## config.mk

```make
export PLATFORM = ihp-sg13g2
export DESIGN_NAME = regfile_reader_flat
export DESIGN_NICKNAME = d
export VERILOG_FILES = /design/src/rtl/regfile_reader_pkg.sv /design/src/rtl/regfile_reader_if.sv /design/src/rtl/regfile_reader_fib_check.sv /design/src/rtl/regfile_reader.sv /design/src/flat_wrapper.sv
export SDC_FILE = /design/constraint.sdc
export NUM_CORES = 1
export LEC_CHECK = 0
export CAP_MARGIN = 20
export CORE_AREA = 18 18 81 84
export DETAILED_ROUTE_END_ITERATION = 12
export DIE_AREA = 0 0 99 102
export DONT_BUFFER_PORTS = 1
export PLACE_DENSITY = 0.81
export SLEW_MARGIN = 10
export SYNTH_ARGS = -nofsm -noshare
export SYNTH_HDL_FRONTEND = slang
export SYNTH_SLANG_ARGS = --single-unit
export TNS_END_PERCENT = 5
```

## constraint.sdc

```tcl
create_clock -name clk_i -period 2.33 [get_ports clk_i]
set_input_delay 0.233 -clock clk_i [delete_from_list [all_inputs] [get_ports clk_i]]
set_output_delay 0.233 -clock clk_i [all_outputs]
set_load 0.01 [all_outputs]
```

## src/rtl/regfile_reader_pkg.sv

```systemverilog
// Shared types and constants for the RegFile2 read-back scanner.
package regfile_reader_pkg;

  localparam int unsigned DataW   = 16;
  localparam int unsigned RegSelW = 4;

  typedef logic [RegSelW-1:0] reg_sel_t;

  typedef enum logic [2:0] {
    StIdle,
    StAddr,
    StSample,
    StShow,
    StDone
  } state_e;

endpackage

```

## src/rtl/regfile_reader_if.sv

```systemverilog
// RegFile2 read-port pair (A/B) shared with the Fibonacci sequencer.
interface regfile_reader_if
  import regfile_reader_pkg::*;
#(
  parameter int unsigned DataWidth = regfile_reader_pkg::DataW
) ();

  reg_sel_t             sel_a;
  reg_sel_t             sel_b;
  logic [DataWidth-1:0] a;
  logic [DataWidth-1:0] b;

  modport master (output sel_a, output sel_b, input a, input b);
  modport slave  (input sel_a, input sel_b, output a, output b);

endinterface

```

## src/rtl/regfile_reader_fib_check.sv

```systemverilog
// fib_check_unit: Fibonacci-recurrence and A/B port agreement check with a
// sticky flag that latches the index of the first failing entry.
module fib_check_unit
  import regfile_reader_pkg::*;
#(
  parameter int unsigned DataWidth = regfile_reader_pkg::DataW
) (
  input  logic                 clk_i,
  input  logic                 rst_i,
  input  logic                 clear_i,
  input  logic                 sample_i,
  input  reg_sel_t             idx_i,
  input  logic [DataWidth-1:0] a_i,
  input  logic [DataWidth-1:0] b_i,
  input  logic [DataWidth-1:0] prev1_i,
  input  logic [DataWidth-1:0] prev2_i,
  output logic                 mismatch_o,
  output reg_sel_t             mismatch_index_o
);

  logic [DataWidth-1:0] sum;
  logic                 fail;
  logic                 mismatch_d, mismatch_q;
  reg_sel_t             index_d, index_q;

  // Carry is dropped: the recurrence is checked modulo 2^DataWidth.
  assign sum  = prev1_i + prev2_i;
  assign fail = sample_i && (((idx_i >= reg_sel_t'(2)) && (sum != a_i)) || (b_i != a_i));

  always_comb begin
    mismatch_d = mismatch_q;
    index_d    = index_q;
    if (clear_i) begin
      mismatch_d = 1'b0;
      index_d    = '0;
    end else if (fail && !mismatch_q) begin
      mismatch_d = 1'b1;
      index_d    = idx_i;
    end
  end

  always_ff @(posedge clk_i or posedge rst_i) begin
    if (rst_i) begin
      mismatch_q <= 1'b0;
      index_q    <= '0;
    end else begin
      mismatch_q <= mismatch_d;
      index_q    <= index_d;
    end
  end

  assign mismatch_o       = mismatch_q;
  assign mismatch_index_o = index_q;

endmodule

```

## src/rtl/regfile_reader.sv

```systemverilog
// Walks RegFile2 entries 0..NumRegs-1, presenting each index/value for a fixed dwell.
// Define FIB_CHECK_EN to add the Fibonacci integrity check (fib_check_unit).
module regfile_reader
  import regfile_reader_pkg::*;
#(
  parameter int unsigned NumRegs     = 16,
  parameter int unsigned DataWidth   = regfile_reader_pkg::DataW,
  parameter int unsigned DwellCycles = 6
) (
  input  logic                 clk_i,
  input  logic                 rst_i,
  input  logic                 start_i,
  regfile_reader_if.master     rf_io,
  output reg_sel_t             read_index_o,
  output logic [DataWidth-1:0] read_value_o,
  output logic                 value_valid_o,
  output logic                 busy_o,
  output logic                 done_o,
  output logic                 mismatch_o,
  output reg_sel_t             mismatch_index_o
);

  localparam int unsigned CntW      = $clog2(DwellCycles + 1);
  localparam reg_sel_t    LastIdx   = reg_sel_t'(NumRegs - 1);
  localparam logic [CntW-1:0] DwellLoad = CntW'(DwellCycles - 1);

  state_e               state_d, state_q;
  reg_sel_t             idx_d, idx_q;
  logic [CntW-1:0]      cnt_d, cnt_q;
  reg_sel_t             read_index_d, read_index_q;
  logic [DataWidth-1:0] read_value_d, read_value_q;
  logic [DataWidth-1:0] prev1_d, prev1_q, prev2_d, prev2_q;
  logic                 launch;

  assign launch = start_i && ((state_q == StIdle) || (state_q == StDone));

  always_comb begin
    state_d      = state_q;
    idx_d        = idx_q;
    cnt_d        = cnt_q;
    read_index_d = read_index_q;
    read_value_d = read_value_q;
    prev1_d      = prev1_q;
    prev2_d      = prev2_q;
    unique case (state_q)
      StIdle, StDone: begin
        if (start_i) begin
          state_d = StAddr;
          idx_d   = '0;
        end
      end
      StAddr: state_d = StSample;
      StSample: begin
        read_value_d = rf_io.a;
        read_index_d = idx_q;
        cnt_d        = DwellLoad;
        prev2_d      = prev1_q;
        prev1_d      = rf_io.a;
        state_d      = StShow;
      end
      StShow: begin
        if (cnt_q == '0) begin
          if (idx_q == LastIdx) begin
            state_d = StDone;
          end else begin
            idx_d   = idx_q + 1'b1;
            state_d = StAddr;
          end
        end else begin
          cnt_d = cnt_q - 1'b1;
        end
      end
      default: state_d = StIdle;
    endcase
  end

  always_ff @(posedge clk_i or posedge rst_i) begin
    if (rst_i) begin
      state_q      <= StIdle;
      idx_q        <= '0;
      cnt_q        <= '0;
      read_index_q <= '0;
      read_value_q <= '0;
      prev1_q      <= '0;
      prev2_q      <= '0;
    end else begin
      state_q      <= state_d;
      idx_q        <= idx_d;
      cnt_q        <= cnt_d;
      read_index_q <= read_index_d;
      read_value_q <= read_value_d;
      prev1_q      <= prev1_d;
      prev2_q      <= prev2_d;
    end
  end

  // Select is held through ADDR and SAMPLE so registered reads also land in SAMPLE.
  assign rf_io.sel_a   = idx_q;
  assign rf_io.sel_b   = idx_q;
  assign read_index_o  = read_index_q;
  assign read_value_o  = read_value_q;
  assign value_valid_o = (state_q == StShow);
  assign busy_o        = (state_q == StAddr) || (state_q == StSample) || (state_q == StShow);
  assign done_o        = (state_q == StDone);

`ifdef FIB_CHECK_EN
  fib_check_unit #(
    .DataWidth(DataWidth)
  ) u_fib_check (
    .clk_i           (clk_i),
    .rst_i           (rst_i),
    .clear_i         (launch),
    .sample_i        (state_q == StSample),
    .idx_i           (idx_q),
    .a_i             (rf_io.a),
    .b_i             (rf_io.b),
    .prev1_i         (prev1_q),
    .prev2_i         (prev2_q),
    .mismatch_o      (mismatch_o),
    .mismatch_index_o(mismatch_index_o)
  );
`else
  logic unused_chk;
  assign unused_chk       = ^{prev1_q, prev2_q, rf_io.b, launch};
  assign mismatch_o       = 1'b0;
  assign mismatch_index_o = '0;
`endif

endmodule

```

## src/flat_wrapper.sv

```systemverilog
// flat-port wrapper written by rule: the top's interface ports become plain ports
module regfile_reader_flat import regfile_reader_pkg::*;
#(
  parameter int unsigned NumRegs     = 16,
  parameter int unsigned DataWidth   = regfile_reader_pkg::DataW,
  parameter int unsigned DwellCycles = 6
)
  (clk_i, rst_i, start_i, read_index_o, read_value_o, value_valid_o, busy_o, done_o, mismatch_o, mismatch_index_o, rf_io_sel_a, rf_io_sel_b, rf_io_a, rf_io_b);
  regfile_reader_if #(.DataWidth(DataWidth)) rf_io_i ();
  input  logic clk_i;
  input  logic rst_i;
  input  logic start_i;
  output reg_sel_t read_index_o;
  output logic [DataWidth-1:0] read_value_o;
  output logic value_valid_o;
  output logic busy_o;
  output logic done_o;
  output logic mismatch_o;
  output reg_sel_t mismatch_index_o;
  output wire logic [$bits(rf_io_i.sel_a)-1:0] rf_io_sel_a;
  output wire logic [$bits(rf_io_i.sel_b)-1:0] rf_io_sel_b;
  input wire logic [$bits(rf_io_i.a)-1:0] rf_io_a;
  input wire logic [$bits(rf_io_i.b)-1:0] rf_io_b;
  assign rf_io_sel_a = rf_io_i.sel_a;
  assign rf_io_sel_b = rf_io_i.sel_b;
  assign rf_io_i.a = rf_io_a;
  assign rf_io_i.b = rf_io_b;
  regfile_reader #(.NumRegs(NumRegs), .DataWidth(DataWidth), .DwellCycles(DwellCycles)) u_core (.clk_i(clk_i), .rst_i(rst_i), .start_i(start_i), .rf_io(rf_io_i), .read_index_o(read_index_o), .read_value_o(read_value_o), .value_valid_o(value_valid_o), .busy_o(busy_o), .done_o(done_o), .mismatch_o(mismatch_o), .mismatch_index_o(mismatch_index_o));
endmodule
```

## ihp-sg13g2_excerpts/config.mk

```make
# From ihp-sg13g2/config.mk (excerpt)
# The design's config.mk overrides what is set with ?=.
export DONT_USE_CELLS += \
sg13g2_lgcp_1 \
sg13g2_sighold \
sg13g2_slgcp_1 \
sg13g2_dfrbp_2
export MIN_ROUTING_LAYER    ?= Metal2
export MAX_ROUTING_LAYER    ?= Metal5
```

## ihp-sg13g2_excerpts/tech.lef

```lef
# From ihp-sg13g2/lef/sg13g2_tech.lef (excerpt)
LAYER Metal2
  TYPE ROUTING ;
  DIRECTION VERTICAL ;
  PITCH 0.48 ;
  WIDTH 0.20 ;
END Metal2
LAYER Metal3
  TYPE ROUTING ;
  DIRECTION HORIZONTAL ;
  PITCH 0.42 ;
  WIDTH 0.20 ;
END Metal3
LAYER Metal4
  TYPE ROUTING ;
  DIRECTION VERTICAL ;
  PITCH 0.48 ;
  WIDTH 0.20 ;
END Metal4
LAYER Metal5
  TYPE ROUTING ;
  DIRECTION HORIZONTAL ;
  PITCH 0.42 ;
  WIDTH 0.20 ;
END Metal5
# From ihp-sg13g2/lef/sg13g2_stdcell.lef (excerpt)
SITE CoreSite
  CLASS CORE ;
  SIZE 0.48 BY 3.78 ;
END CoreSite
```

## ihp-sg13g2_excerpts/setRC.tcl

```tcl
# From ihp-sg13g2/setRC.tcl (excerpt)
# Resistance in kohm and capacitance in pF, per um of wire. Final timing uses extracted values instead.
set_layer_rc -layer Metal2 -resistance 2.53519E-03 -capacitance 1.69121E-04
set_layer_rc -layer Metal3 -resistance 1.54329E-03 -capacitance 1.82832E-04
set_layer_rc -layer Metal4 -resistance 6.31424E-04 -capacitance 1.66454E-04
set_layer_rc -layer Metal5 -resistance 6.84051E-04 -capacitance 8.57431E-05
set_wire_rc -signal -resistance 2.07259E-03 -capacitance 1.73072E-04
set_wire_rc -clock -resistance 2.48603E-03 -capacitance 1.44812E-04
```

## ihp-sg13g2_excerpts/cells.lib

```liberty
/* Parts of the Liberty data used for synthesis and timing (excerpt, values as in the source).
   Cells: for some kinds of gate, the type with the most instances after synthesis (run 1). Some
   cells of the worst setup path after synthesis (run 1) are included. Delay tables are given for
   some arcs of that path, cut to the rows and columns near its slews and loads. Other cells,
   attributes and tables are omitted. */
/* ihp-sg13g2/lib/sg13g2_stdcell_typ_1p20V_25C.lib */
library (sg13g2_stdcell_typ_1p20V_25C) {
  delay_model : table_lookup;
  capacitive_load_unit (1,pf);
  leakage_power_unit : "1pW";
  time_unit : "1ns";
  voltage_unit : "1V";
  input_threshold_pct_fall : 50;
  input_threshold_pct_rise : 50;
  nom_temperature : 25;
  nom_voltage : 1.2;
  output_threshold_pct_fall : 50;
  output_threshold_pct_rise : 50;
  slew_lower_threshold_pct_fall : 20;
  slew_lower_threshold_pct_rise : 20;
  slew_upper_threshold_pct_fall : 80;
  slew_upper_threshold_pct_rise : 80;
  operating_conditions (sg13g2_stdcell_typ_1p20V_25C) {
    process : 1;
    temperature : 25;
    voltage : 1.2;
  }
  lu_table_template (TIMING_DELAY_7x7ds1) {
    variable_1 : input_net_transition;
    variable_2 : total_output_net_capacitance;
  }
  cell (sg13g2_buf_1) {
    area : 7.2576;
    cell_leakage_power : 110.317;
    pin (X) {
      direction : "output";
      function : "A";
      max_capacitance : 0.3;
    }
    pin (A) {
      direction : "input";
      capacitance : 0.00226339;
      rise_capacitance : 0.00229273;
      fall_capacitance : 0.00223405;
    }
  }
  cell (sg13g2_dfrbpq_1) {
    area : 48.9888;
    cell_leakage_power : 510.516;
    pin (Q) {
      direction : "output";
      function : "IQ";
      max_capacitance : 0.3;
      timing () {
        related_pin : "CLK";
        timing_sense : non_unate;
        timing_type : rising_edge;
        cell_rise (TIMING_DELAY_7x7ds1) {
          index_1 ("0.0186, 0.0966");
          index_2 ("0.001, 0.0234");
          values ( \
            "0.156312, 0.221556", \
            "0.193883, 0.259702" \
          );
        }
      }
    }
    pin (CLK) {
      direction : "input";
      capacitance : 0.00276968;
      rise_capacitance : 0.00296935;
      fall_capacitance : 0.00253673;
    }
    pin (D) {
      direction : "input";
      capacitance : 0.00141962;
      rise_capacitance : 0.00140953;
      fall_capacitance : 0.00142972;
    }
    pin (RESET_B) {
      direction : "input";
      capacitance : 0.00508666;
      rise_capacitance : 0.00509659;
      fall_capacitance : 0.00507838;
    }
    ff (IQ,IQN) {
      clear : "RESET_B'";
      clocked_on : "CLK";
      next_state : "D";
    }
  }
  cell (sg13g2_mux2_1) {
    area : 18.144;
    cell_leakage_power : 246.339;
    pin (X) {
      direction : "output";
      function : "(!S*A0)+(S*A1)";
      max_capacitance : 0.3;
    }
    pin (A0) {
      direction : "input";
      capacitance : 0.00278055;
      rise_capacitance : 0.00282301;
      fall_capacitance : 0.00273808;
    }
    pin (A1) {
      direction : "input";
      capacitance : 0.00288461;
      rise_capacitance : 0.0029269;
      fall_capacitance : 0.00284232;
    }
    pin (S) {
      direction : "input";
      capacitance : 0.00505031;
      rise_capacitance : 0.00509659;
      fall_capacitance : 0.00500403;
    }
  }
  cell (sg13g2_nand2_1) {
    area : 7.2576;
    cell_leakage_power : 81.2456;
    pin (Y) {
      direction : "output";
      function : "!(A*B)";
      max_capacitance : 0.3;
    }
    pin (A) {
      direction : "input";
      capacitance : 0.00288593;
      rise_capacitance : 0.00292764;
      fall_capacitance : 0.00284422;
    }
    pin (B) {
      direction : "input";
      capacitance : 0.00297812;
      rise_capacitance : 0.00309603;
      fall_capacitance : 0.0028602;
    }
  }
  cell (sg13g2_nand2_2) {
    area : 10.8864;
    pin (Y) {
      direction : "output";
      function : "!(A*B)";
      max_capacitance : 0.6;
      timing () {
        related_pin : "B";
        timing_sense : negative_unate;
        timing_type : combinational;
        cell_fall (TIMING_DELAY_7x7ds1) {
          index_1 ("0.174, 0.3294");
          index_2 ("0.001, 0.0468, 0.078");
          values ( \
            "0.0707263, 0.201703, 0.271956", \
            "0.0874377, 0.253501, 0.332187" \
          );
        }
      }
    }
    pin (A) {
      direction : "input";
      capacitance : 0.00559162;
      rise_capacitance : 0.00568422;
      fall_capacitance : 0.00549903;
    }
    pin (B) {
      direction : "input";
      capacitance : 0.00571313;
      rise_capacitance : 0.00595231;
      fall_capacitance : 0.00547395;
    }
  }
  cell (sg13g2_nand3b_1) {
    area : 12.7008;
    pin (Y) {
      direction : "output";
      function : "!(!A_N*B*C)";
      max_capacitance : 0.3;
      timing () {
        related_pin : "C";
        timing_sense : negative_unate;
        timing_type : combinational;
        cell_fall (TIMING_DELAY_7x7ds1) {
          index_1 ("0.0186, 0.0966");
          index_2 ("0.001, 0.0234, 0.039");
          values ( \
            "0.0602347, 0.196311, 0.289526", \
            "0.0852217, 0.226951, 0.320666" \
          );
        }
      }
    }
    pin (A_N) {
      direction : "input";
      capacitance : 0.00222256;
      rise_capacitance : 0.00225252;
      fall_capacitance : 0.00219259;
    }
    pin (B) {
      direction : "input";
      capacitance : 0.00297309;
      rise_capacitance : 0.00307879;
      fall_capacitance : 0.00286738;
    }
    pin (C) {
      direction : "input";
      capacitance : 0.00298984;
      rise_capacitance : 0.00311115;
      fall_capacitance : 0.00286853;
    }
  }
  cell (sg13g2_nor4_2) {
    area : 21.7728;
    pin (Y) {
      direction : "output";
      function : "!(A+B+C+D)";
      max_capacitance : 0.6;
      timing () {
        related_pin : "D";
        timing_sense : negative_unate;
        timing_type : combinational;
        cell_rise (TIMING_DELAY_7x7ds1) {
          index_1 ("0.0186, 0.0966, 0.174, 0.3294");
          index_2 ("0.001, 0.0468, 0.078");
          values ( \
            "0.0622659, 0.339914, 0.524625", \
            "0.0865372, 0.365531, 0.550956", \
            "0.10441, 0.392836, 0.578081", \
            "0.129409, 0.45039, 0.636735" \
          );
        }
      }
    }
    pin (A) {
      direction : "input";
      capacitance : 0.00575888;
      rise_capacitance : 0.00569235;
      fall_capacitance : 0.0058254;
    }
    pin (B) {
      direction : "input";
      capacitance : 0.00571716;
      rise_capacitance : 0.00569981;
      fall_capacitance : 0.0057345;
    }
    pin (C) {
      direction : "input";
      capacitance : 0.00567206;
      rise_capacitance : 0.00570015;
      fall_capacitance : 0.00564397;
    }
    pin (D) {
      direction : "input";
      capacitance : 0.00553397;
      rise_capacitance : 0.00571868;
      fall_capacitance : 0.00534926;
    }
  }
  cell (sg13g2_o21ai_1) {
    area : 9.072;
    cell_leakage_power : 126.64;
    pin (Y) {
      direction : "output";
      function : "!((A1+A2)*B1)";
      max_capacitance : 0.3;
      timing () {
        related_pin : "A2";
        timing_sense : negative_unate;
        timing_type : combinational;
        cell_rise (TIMING_DELAY_7x7ds1) {
          index_1 ("0.0186, 0.0966");
          index_2 ("0.001, 0.0234");
          values ( \
            "0.0584838, 0.216364", \
            "0.0878974, 0.251992" \
          );
        }
      }
    }
    pin (A1) {
      direction : "input";
      capacitance : 0.00337155;
      rise_capacitance : 0.00346418;
      fall_capacitance : 0.00327892;
    }
    pin (A2) {
      direction : "input";
      capacitance : 0.0033406;
      rise_capacitance : 0.00352754;
      fall_capacitance : 0.00315366;
    }
    pin (B1) {
      direction : "input";
      capacitance : 0.00320963;
      rise_capacitance : 0.00329962;
      fall_capacitance : 0.00311964;
    }
  }
}
```

; ---- Word level (Yosys, flattened, before mapping)
; Cells that the tools add are included.
[word_totals]
out_inout_bits = 36
reg_bits = 30
elab_cells = 36
[op_classes]
eq_ne = 9
muxes = 10
add_sub_neg = 2
n_reduce_logical = 10
[op_table]
columns = operator, n
row1 = $mux 3, 4
row2 = $mux 4, 3
row3 = $pmux 3 s4, 1
row4 = $pmux 4 s2, 1
row5 = $eq 3x2->1 const B, 2
row6 = $logic_not 3->1, 2
row7 = $ne 2x2->1 const B, 3
row8 = $pmux 3 s2, 1
row9 = $add 4x1->4 const B, 1
row10 = $eq 4x4->1 const B, 1
row11 = $reduce_and 2->1, 2
row12 = $reduce_and 4->1, 1
row13 = $reduce_bool 2->1, 2
row14 = $eq 3x1->1 const B, 1
row15 = $eq 3x3->1 const B, 1
row16 = $sub 3x1->3 const B, 1
row17 = $logic_or 1x1->1, 2
row18 = $ne 2x1->1 const B, 1
row19 = $reduce_or 2->1, 1

; ---- Depth between registers and ports, before layout
; Gate-level depths: netlist (run 1).
[logic_depth]
depth_word = 4
mapped_depth = 4

; ---- Worst setup path after synthesis (run 1)
; OpenSTA, ideal clock, no wires.
[synth_path]
path_kind = register -> register
from = reg u_core.state_q[0]
to = reg u_core.idx_q[2], in the netlist u_core.rf_io.sel_a[2]
setup_slack_ns = 1.464
synth_period_minus_slack_ns = 0.866
t_required_ns = 2.202
setup_ns = 0.128
path_stages_with_launch = 5
arrival_time_ns = 0.738
path_buffers = 0
path_cell_list = dfrbpq_1 -> nand3b_1 -> nor4_2 -> nand2_2 -> o21ai_1
[synth_via]
elab_chain_cells = 4
[synth_rtl]
columns = element, line
row1 = from (decl), regfile_reader.sv:27  ; state_e state_d, state_q;
row2 = from (signal assigned), regfile_reader.sv:79  ; state_q <= StIdle;
row3 = from (signal assigned), regfile_reader.sv:87  ; state_q <= state_d;
row4 = $eq 3x3->1 or $logic_not 3->1 (tied branches), -
row5 = $reduce_or 2->1, regfile_reader.sv:45  ; unique case (state_q)
row6 = $ne 2x2->1 (no line) or $reduce_bool 2->1 (tied branches), -
row7 = $reduce_and 4->1 (no line), -
row8 = to (signal assigned), regfile_reader.sv:88  ; idx_q <= idx_d;
row9 = to (decl), regfile_reader.sv:28  ; reg_sel_t idx_d, idx_q;
; Parallel ways exist; a longest one is shown, timed or not.
; A chain may end at the register's enable or synchronous reset.

; ---- Worst setup path after layout (run 1)
[layout_path]
from = reg u_core.state_q[1]
to = reg u_core.read_value_q[0], in the netlist u_core.read_value_o[0]
[layout_via]
elab_chain_cells = 1
[layout_rtl]
columns = element, line
row1 = $eq 3x2->1, regfile_reader.sv:45
row2 = to (signal assigned), regfile_reader.sv:91  ; read_value_q <= read_value_d;
row3 = to (decl), regfile_reader.sv:31  ; logic [DataWidth-1:0] read_value_d, read_value_q;
; No other way between the ends.

; ---- Cells and area after synthesis (run 1), for the excerpt's cell types
[synth_cell_usage]
columns = cell_type, n, area_um2
row1 = dfrbpq_1, 30, 1469.7
row2 = mux2_1, 21, 381.0
row3 = o21ai_1, 9, 81.6
row4 = buf_1, 9, 65.3
row5 = nand2_1, 7, 50.8
row6 = nand3b_1, 2, 25.4
row7 = nand2_2, 2, 21.8
row8 = nor4_2, 1, 21.8
row9 = types not in the excerpt (12), 31, 266.6
row10 = total, 112, 2384.0

; ---- Slew, load and delay along the worst setup path after synthesis (run 1)
; OpenSTA, ideal clock, no wires.
[synth_launch]
path_kind = register -> register
launch_clock_arrival_ns = 0.0000
[synth_path_arcs]
columns = cell_type, pins, edges, in_slew_ns, output_load_pF, arc_delay_ns, t_out_ns
row1 = dfrbpq_1, CLK->Q, rise->rise, 0.0000, 0.0205, 0.2040, 0.2040
row2 = nand3b_1, C->Y, rise->fall, 0.0919, 0.0163, 0.1805, 0.3845
row3 = nor4_2, D->Y, fall->rise, 0.1608, 0.0152, 0.1901, 0.5746
row4 = nand2_2, B->Y, rise->fall, 0.1997, 0.0063, 0.0893, 0.6640
row5 = o21ai_1, A2->Y, fall->rise, 0.0519, 0.0014, 0.0740, 0.7379
[synth_capture]
arrival_time_ns = 0.7379
t_required_ns = 2.2023
setup_slack_ns = 1.4644

==> impl_metrics.csv, run 1 <==
group,metric,value,unit
status,status,"completed",
logic_synthesis,synthCells,112,
die,tap_cells,0,
sta,period_minus_slack,1.19,ns
final_layout,final_cell_mix,"30 x dfrbpq_1, 21 x mux2_1, 9 x o21ai_1, 9 x buf_2, 8 x inv_1",
final_layout,drive_gt1_frac,0.0976,
placed_design,place_congestion,0.486,
sta,finalWorstSetupSlack,1.14,ns
final_layout,mostFrequentLayoutCell,"dfrbpq_1",
logic_synthesis,synth_seq_cells,30,
die,core_area,4010,um2
global_routing,grt_max_degree,9,
final_layout,regArea,1470,um2
pwr,fin_total_pwr,1.74,mW
drt,wl_metal4,73,um
flow_run,maxCapViolations,0,
clock_tree,cts_tree,"done",
clock_tree,cts_buffer_depth,2,
sta,hold_violations,0,
setup_path,r2r_cells,4,
setup_path,critPathBufInv,1,
final_layout,diodes,0,
clock_tree,cts_setup_buffers,0,
logic_synthesis,synth.avg_cell_area,21.3,um2
sta,tns,0,ns
clock_tree,cts_buffers,9,
final_layout,design_area,2460,um2
clock_tree,cts_hold_buf,0,
setup_path,critPathLaunchType,"flip-flop",
placed_design,post-place-ws,1.15,ns
drt,wl_metal2,2140,um
drt,wl_metal3,1790,um
die,row_count,17,
final_layout,fin_util,0.614,
sta,fin_skew,0.00448,ns
die,start_util,0.595,
sta,tightest_slew,0.410,ns
placed_design,place_area,2370,um2
final_layout,multiInputGateArea,780,um2
drt,drt.antenna.violating_nets,0,
global_routing,grt_pass1_vias,844,
setup_path,r2r_slack,1.14,ns
sta,rsz0062_at_grt,"no",
drt,top_layer,"Metal4",
placed_design,dp_hpwl,3190,um
setup_path,reg2reg_to,"u_core.read_value_o[0]$_DFFE_PP0P_",
global_routing,grt_pass1_wl,6140,um
setup_path,end_kind,"flip-flop",
setup_path,crit_path_max_fanout,8,
final_layout,area_growth,3.27,%
setup_path,worst_path_max_delay_cell,"nor2b_1",
setup_path,crit_family,"simple AND/OR/NAND/NOR gates",
final_layout,nets,158,
clock_tree,cts.repair.resized,0,
setup_path,worstPathArrival,1.30,ns
die,dieHeight,102,um
sta,hold_slack,0.0952,ns
clock_tree,root_buffer,"buf_2",
setup_path,worstSetupPathType,"flip-flop to flip-flop",
drt,wire_per_inst,32.6,um
hold_path,hold_start,"start_i",
setup_path,max_stage_delay,0.25,ns
final_layout,final.fill_count,194,
logic_synthesis,syn-cell-area,2380,um2
logic_synthesis,yosysUniqueCellTypes,20,
clock_tree,clk_latency,0.23,ns
clock_tree,cts.sinks,30,
global_routing,grt-ovfl-total,0,
drt,post-route-drc-count,0,
global_routing,antenna_found_initial,0,
clock_tree,htreeDepth,3,
sta,drv_fanout,0,
sta,setup_viol,0,
sta,min_period_over_period,0.512,
global_routing,grt_use_total,0.0592,
clock_tree,path_clk_slew,0.05,ns
placed_design,port-buffer-count,0,
die,die_w,99,um
drt,drt_wl_total,4010,um
sta,drv_slew,0,
die,boundaryPins,71,
pwr,p_leak,111,nW
hold_path,hold_depth,1,
hold_path,hold_path.class,"primary input to flip-flop",
final_layout,final-instance-count-excl-fill,123,
drt,vias,813,
die,dieArea,10100,um2
sta,timing.fmax,839,MHz
setup_path,worstPathCellList,"nor2b_1 -> nand2_2 -> buf_1 -> mux2_1",
setup_path,cp.required,2.44,ns
sta,max_slew_margin,0.837,
drt,drtIter0Drc,63,
logic_synthesis,synth_seq_area_share,0.616,
drt,dr.pass1.iters,4,
hold_path,min_to,"u_core.state_q[2]$_DFFE_PP0P_",
pwr,peakVddDrop,4.95,mV
setup_path,rr_startpoint,"u_core.state_q[1]$_DFFE_PP0P_",
logic_synthesis,yosys_warnings,1,
pwr,power_density,708,nW/um2
drt,vias_per_cell,6.61,
placed_design,placedCellCount,112,
-- worst max-delay path by stage --
stage,startpoint,endpoint,cells after the start
2_1_floorplan,rst_i,u_core.cnt_q[0]$_DFFE_PP0P_,1
3_3_place_gp,u_core.state_q[1]$_DFFE_PP0P_,u_core.read_value_o[3]$_DFFE_PP0P_,4
3_5_place_dp,u_core.state_q[1]$_DFFE_PP0P_,u_core.read_value_o[0]$_DFFE_PP0P_,4
4_1_cts,u_core.state_q[1]$_DFFE_PP0P_,u_core.read_value_o[0]$_DFFE_PP0P_,4
5_1_grt,u_core.state_q[1]$_DFFE_PP0P_,u_core.read_value_o[0]$_DFFE_PP0P_,4
6_report,u_core.state_q[1]$_DFFE_PP0P_,u_core.read_value_o[0]$_DFFE_PP0P_,4
-- layout make-up --
type,count,share of cell area
flip-flops and latches,30,0.597
multi-input cells,64,0.317
clock buffers,9,0.0332
repair buffers,7,0.0206
tie cells,5,0.0147
inverters,6,0.0133
clock inverters,2,0.00442
-- power by group --
| part | switching [mW] | internal, mW |
|---|---|---|
| Sequential | 0.183 | 1.02 |
| Combinational | 0.155 | 0.198 |
| Clock | 0.111 | 0.0780 |
-- cells by family (layout without fill, tap and decap cells) --
logic type      Yosys count  count (layout)  share of synthesized area
other cells               1               5                    0.00304
simple gates             30              30                      0.116
compound gates           13              13                     0.0510
buf+inv                  17              24                     0.0533
flops                    30              30                      0.616
mux                      21              21                      0.160
-- flip-flops by register name (all words and copies together) (netlist names) --
register and flops:
u_core.read_index_o 4, u_core.read_value_o 16, u_core.rf_io.sel_a 4, u_core.cnt_q 3, u_core.state_q 3
-- worst reg2reg max path, stage by stage (launching register included) --
cell,delay [ns]
dfrbpq_1,0.23
nor2b_1,0.25
nand2_2,0.19
buf_1,0.22
mux2_1,0.19
-- cell usage after synthesis --
cell type	instances	area, um2
a21oi_1	2	18.1
a22oi_1	2	21.7
and2_1	2	18.1
buf_1	9	65.3
buf_4	2	29.0
dfrbpq_1	30	1470
inv_1	6	32.7
mux2_1	21	381
nand2_1	7	50.8
nand2_2	2	21.8
nand2b_1	3	27.2
nand3_1	4	36.3
nand3b_1	2	25.4
nand4_1	1	10.9
nor2_1	4	29.0
nor2b_1	2	18.1
nor3_1	2	18.1
nor4_2	1	21.8
o21ai_1	9	81.6
tielo	1	7.26
-- metal layers --
metal | vias to the layer above | track usage
Metal5 | - | 0
Metal1 | 416 | -
Metal2 | 373 | 0.160
Metal4 | 0 | 0
Metal3 | 24 | 0.0844
(Power assumes the default switching activity.)
==> inputs of run 2 (changes only) <==
CORE_AREA = default   (was 18 18 81 84)
CORE_UTILIZATION = 54   (was default)
DIE_AREA = default   (was 0 0 99 102)
PLACE_DENSITY = 0.76   (was 0.81)
clock period = 1.05 ns   (was 2.33 ns; I/O delays follow)
==> run 2 against run 1 <==
Final area rose by 15%. Clock-buffer cell count stayed put. Hold slack got worse by 0.060 ns. Largest cell class unchanged. Sequential cell count unchanged. Sequential share of layout area shrank 7.6 points. Global-route usage grew 0.27 points. Sequential power rose by 120%.
==> impl_metrics.csv, run 2 (synthesized netlist as in run 1, its figures left out) <==
group,metric,value,unit
setup_path,reg2reg_to,"u_core.rf_io.sel_a[1]$_DFFE_PP0P_",
sta,tightest_slew,0.247,ns
global_routing,gr-usage-metal3,0.0964,
die,die_w,101,um
sta,timing.fmax,1050,MHz
clock_tree,htreeDepth,3,
final_layout,design_area,2820,um2
sta,tns,0,ns
sta,max_slew_margin,0.901,
die,core_area,4230,um2
sta,min_period_over_period,0.906,
global_routing,busiest_layer,"Metal2",
drt,drt.antenna.violating_nets,0,
global_routing,grt-ovfl-total,0,
sta,drv_slew,0,
placed_design,place_area,2450,um2
sta,rsz0062_at_grt,"no",
sta,fin_skew,0.00918,ns
global_routing,antenna_found_initial,0,
clock_tree,path_clk_slew,0.06,ns
sta,period_minus_slack,0.952,ns
sta,drv_fanout,0,
setup_path,worstPathArrival,0.85,ns
final_layout,nets,184,
drt,wire_per_inst,29.7,um
placed_design,port-buffer-count,0,
die,start_util,0.564,
status,status,"completed",
clock_tree,clk_latency,0.23,ns
setup_path,rr_startpoint,"u_core.state_q[0]$_DFFE_PP0P_",
pwr,power_density,1410,nW/um2
die,dieArea,10300,um2
sta,hold_violations,0,
die,dieHeight,101,um
global_routing,grt_pass1_vias,956,
drt,drt_wl_total,4430,um
global_routing,gr-usage-metal2,0.160,
drt,vias_per_cell,6.26,
pwr,peakVddDrop,6.80,mV
die,tap_cells,0,
hold_path,hold_path.class,"primary input to flip-flop",
pwr,p_leak,108,nW
final_layout,area_growth,18.4,%
final_layout,drive_gt1_frac,0.0940,
global_routing,grt_use_total,0.0620,
global_routing,grt_pass1_wl,6680,um
clock_tree,cts_buffer_depth,2,
clock_tree,root_buffer,"buf_2",
clock_tree,cts.sinks,30,
final_layout,diodes,0,
flow_run,maxCapViolations,0,
setup_path,endpoint,"value_valid_o",
setup_path,end_kind,"output pin",
drt,drtIter0Drc,77,
die,row_count,17,
global_routing,metal4_usage,0,
clock_tree,cts_tree,"done",
setup_path,worstSetupPathType,"flip-flop to output pin",
setup_path,cp.required,0.94,ns
drt,dr.pass1.iters,4,
setup_path,startpoint,"u_core.state_q[0]$_DFFE_PP0P_",
drt,vias,933,
sta,setup_viol,0,
placed_design,place_congestion,0.542,
die,boundaryPins,71,
placed_design,dp_hpwl,3360,um
drt,post-route-drc-count,0,
global_routing,grt_max_degree,9,
final_layout,final_cell_mix,"30 x dfrbpq_1, 21 x mux2_1, 17 x dlygate4sd3_1",
setup_path,r2r_cells,4,
setup_path,crit_path_max_fanout,7,
clock_tree,cts_setup_buffers,0,
final_layout,largest_reg_flops,16,
final_layout,mostFrequentLayoutCell,"dfrbpq_1",
setup_path,critPathLaunchType,"flip-flop",
setup_path,r2r_slack,0.11,ns
clock_tree,cts_buffers,9,
[run 2: cell count changes in the layout (fill, tap and decap cells not counted)]
cell,change
buf_2,+1
dlygate4sd3_1,+17
buf_1,+7
buf_8,+1
[run 2: area by class of cell]
| type | count | area [um2] |
|---|---|---|
| flip-flops and latches | 30 | 1470 |
| fillers | 197 | 1400 |
| multi-input cells | 64 | 780 |
| repair buffers | 33 | 412 |
| clock buffers | 9 | 81.6 |
| tie cells | 5 | 36.3 |
| inverters | 6 | 32.7 |
| clock inverters | 2 | 10.9 |
[run 2: timing repair]
action / 4_1_cts / 5_1_grt
hold buffers: 6 / 11
endpoints found under the setup margin: 0 / 2
gates resized for setup: 0 / 1
hold endpoints to repair: 6 / 11
[run 2: critical path, stage by stage (launching register included)]
cell,delay [ns]
dfrbpq_1,0.26
nand3b_1,0.15
buf_1,0.13
inv_1,0.09
[run 2: worst min path at each step]
| stage | from | endpoint | slack [ns] | cells past startpoint |
|---|---|---|---|---|
| floorplan | start_i | u_core.state_q[2]$_DFFE_PP0P_ | 0.19 | 1 |
| global route | start_i | u_core.state_q[0]$_DFFE_PP0P_ | 0.03 | 2 |
| detailed placement | start_i | u_core.state_q[2]$_DFFE_PP0P_ | 0.20 | 1 |
| CTS | rf_io_a[11] | u_core.read_value_o[11]$_DFFE_PP0P_ | 0.001 | 1 |
| global placement | start_i | u_core.state_q[2]$_DFFE_PP0P_ | 0.19 | 1 |
| finish | start_i | u_core.state_q[0]$_DFFE_PP0P_ | 0.04 | 2 |
[run 2: where the power goes]
group	internal, mW	switching (mW)	total [mW]
Clock	0.173	0.250	0.423
Combinational	0.516	0.450	0.967
Sequential	2.26	0.335	2.59
Total	2.95	1.04	3.98
[run 2: per-layer routing]
metal | part of all wire | up-vias | routed length (um)
Metal1 | - | 466 | -
Metal2 | 0.53 | 447 | 2370
Metal3 | 0.44 | 20 | 1970
Metal4 | 0.021 | 0 | 91
Metal5 | 0 | - | 0
[run 2: through the flow]
stage / worst slack (ns) / hold WS (ns) / std cells / power (mW) / utilization
2_1_floorplan: 0.184 / 0.186 / 116 / 3.28 / -
3_3_place_gp: 0.139 / 0.195 / 121 / 3.49 / 0.580
3_5_place_dp: 0.106 / 0.196 / 121 / 3.55 / 0.580
4_1_cts: 0.0760 / 0.00142 / 138 / 3.98 / 0.625
5_1_grt: 0.00185 / 0.0288 / 149 / 4.19 / 0.668
6_report: 0.0984 / 0.0356 / 149 / 3.98 / 0.668
==> inputs of run 3 (changes only) <==
RECOVER_POWER = 25   (was default)
==> run 3 against run 2 <==
Maximum frequency hardly changed. Final cell count unchanged. Clock-buffer cell count is the same. Routed wire length about the same. First-iteration DRC count stayed put. Via count is 0.43% higher. Global-route usage unchanged. Sequential power hardly changed. Final area decreased by 0.58%. Combinational power shrank 0.4%. Hold slack better by 0.00071 ns.
==> impl_metrics.csv, run 3 (synthesized netlist as in run 1, its figures left out) <==
group,metric,value,unit
clock_tree,cts_tree,"done",
die,boundaryPins,71,
drt,wl_metal4,93,um
sta,drv_fanout,0,
final_layout,fin_util,0.664,
drt,wl_metal2,2370,um
sta,tightest_slew,0.247,ns
pwr,p_sw,1.04,mW
die,die_w,101,um
clock_tree,cts_buffer_depth,2,
sta,timing.fmax,1050,MHz
die,tap_cells,0,
sta,tns,0,ns
status,status,"completed",
clock_tree,cts_buffers,9,
pwr,peakVddDrop,6.80,mV
pwr,power_density,1420,nW/um2
sta,period_minus_slack,0.951,ns
placed_design,dp_hpwl,3360,um
setup_path,cp.required,0.94,ns
pwr,power.internal,2.94,mW
clock_tree,cts.sinks,30,
setup_path,worstSetupPathType,"flip-flop to output pin",
sta,setup_viol,0,
die,start_util,0.564,
setup_path,worst_path_max_delay_cell,"dfrbpq_1",
global_routing,grt_use_total,0.0620,
sta,max_slew_margin,0.901,
drt,drt_wl_total,4430,um
hold_path,hold_path.class,"primary input to flip-flop",
drt,drtIter0Drc,77,
clock_tree,clk_latency,0.23,ns
clock_tree,htreeDepth,3,
final_layout,drive_gt1_frac,0.0872,
final_layout,mostFrequentLayoutCell,"dfrbpq_1",
clock_tree,path_clk_slew,0.06,ns
global_routing,grt_pass1_wl,6680,um
pwr,p_leak,108,nW
setup_path,crit_path_max_fanout,7,
drt,vias,937,
pwr,power_frac_seq,0.652,
drt,wl_metal3,1970,um
sta,hold_slack,0.0363,ns
setup_path,end_kind,"output pin",
sta,fin_skew,0.00904,ns
setup_path,worstPathCellList,"nand3b_1 -> buf_1 -> inv_1",
sta,min_period_over_period,0.906,
pwr,comb_power_share,0.242,
global_routing,grt_max_degree,9,
drt,top_layer,"Metal4",
drt,dr.pass1.iters,4,
final_layout,final_cell_mix,"30 x dfrbpq_1, 21 x mux2_1, 17 x dlygate4sd3_1",
die,core_area,4230,um2
die,dieArea,10300,um2
drt,vias_per_cell,6.29,
setup_path,r2r_slack,0.11,ns
setup_path,worstPathArrival,0.85,ns
sta,drv_slew,0,
drt,post-route-drc-count,0,
global_routing,grt_pass1_vias,956,
sta,rsz0062_at_grt,"no",
setup_path,max_stage_delay,0.26,ns
drt,drt.antenna.violating_nets,0,
setup_path,critPathLaunchType,"flip-flop",
global_routing,grt-ovfl-total,0,
final_layout,final.fill_count,199,
pwr,p_sw_frac,0.260,
sta,hold_violations,0,
drt,wire_per_inst,29.7,um
final_layout,nets,184,
placed_design,place_congestion,0.542,
die,row_count,17,
final_layout,area_growth,17.7,%
final_layout,diodes,0,
final_layout,largest_reg_flops,16,
pwr,power_frac_clock,0.106,
global_routing,antenna_found_initial,0,
placed_design,port-buffer-count,0,
clock_tree,root_buffer,"buf_2",
pwr,fin_total_pwr,3.98,mW
flow_run,maxCapViolations,0,
die,dieHeight,101,um
[run 3: timing repair]
item                       4_1_cts  5_1_grt
setup endpoints to repair        0        2
hold endpoints to repair         6       11
setup buffers                    0        0
hold buffers                     6       11
gates resized for setup          0        1
[run 3: layout make-up]
| cell class | count | area [um2] | share of cell area |
|---|---|---|---|
| Clock buffer | 9 | 81.6 | 0.0291 |
| Clock inverter | 2 | 10.9 | 0.00388 |
| Multi-Input combinational cell | 64 | 780 | 0.278 |
| Tie cell | 5 | 36.3 | 0.0129 |
| Inverter | 6 | 32.7 | 0.0116 |
| Timing Repair Buffer | 33 | 396 | 0.141 |
| Sequential cell | 30 | 1470 | 0.524 |
[run 3: final timing paths]
kind,start,endpoint,cells past startpoint
worst max register to register,u_core.state_q[0]$_DFFE_PP0P_,u_core.rf_io.sel_a[1]$_DFFE_PP0P_,4
min in group asynchronous,rst_i,u_core.read_value_o[12]$_DFFE_PP0P_,1
worst min-delay path,start_i,u_core.state_q[0]$_DFFE_PP0P_,2
worst min register to register,u_core.read_index_o[0]$_DFFE_PP0P_,u_core.read_index_o[0]$_DFFE_PP0P_,1
max in group asynchronous,rst_i,u_core.state_q[1]$_DFFE_PP0P_,3
worst max-delay path,u_core.state_q[0]$_DFFE_PP0P_,value_valid_o,3
[run 3: power by group through the flow]
| stage | sequential, mW | clock, mW | combinational [mW] |
|---|---|---|---|
| after floorplan | 2.56 | 0 | 0.714 |
| after global placement | 2.62 | 0 | 0.877 |
| after detailed placement | 2.63 | 0 | 0.921 |
| after CTS | 2.61 | 0.431 | 0.943 |
| after global routing | 2.65 | 0.485 | 1.05 |
| final | 2.59 | 0.423 | 0.963 |
[run 3: per-stage QoR]
stage	instance area [um2]	instances	setup slack, ns
2_1_floorplan	2410	116	0.184
3_3_place_gp	2450	121	0.139
3_5_place_dp	2450	121	0.106
4_1_cts	2640	138	0.0760
5_1_grt	2810	149	0.00185
6_report	2810	149	0.0991
[run 3: critical path: cells and delay by family, from the launching register on]
family,cells,cell delay (ns)
simple gates,1,0.15
flops,1,0.26
buf+inv,2,0.22
[run 3: metal layers]
layer	GRT usage	vias to the layer above
Metal5	0	-
Metal4	0	0
Metal3	0.0964	23
Metal2	0.160	448
Metal1	-	466
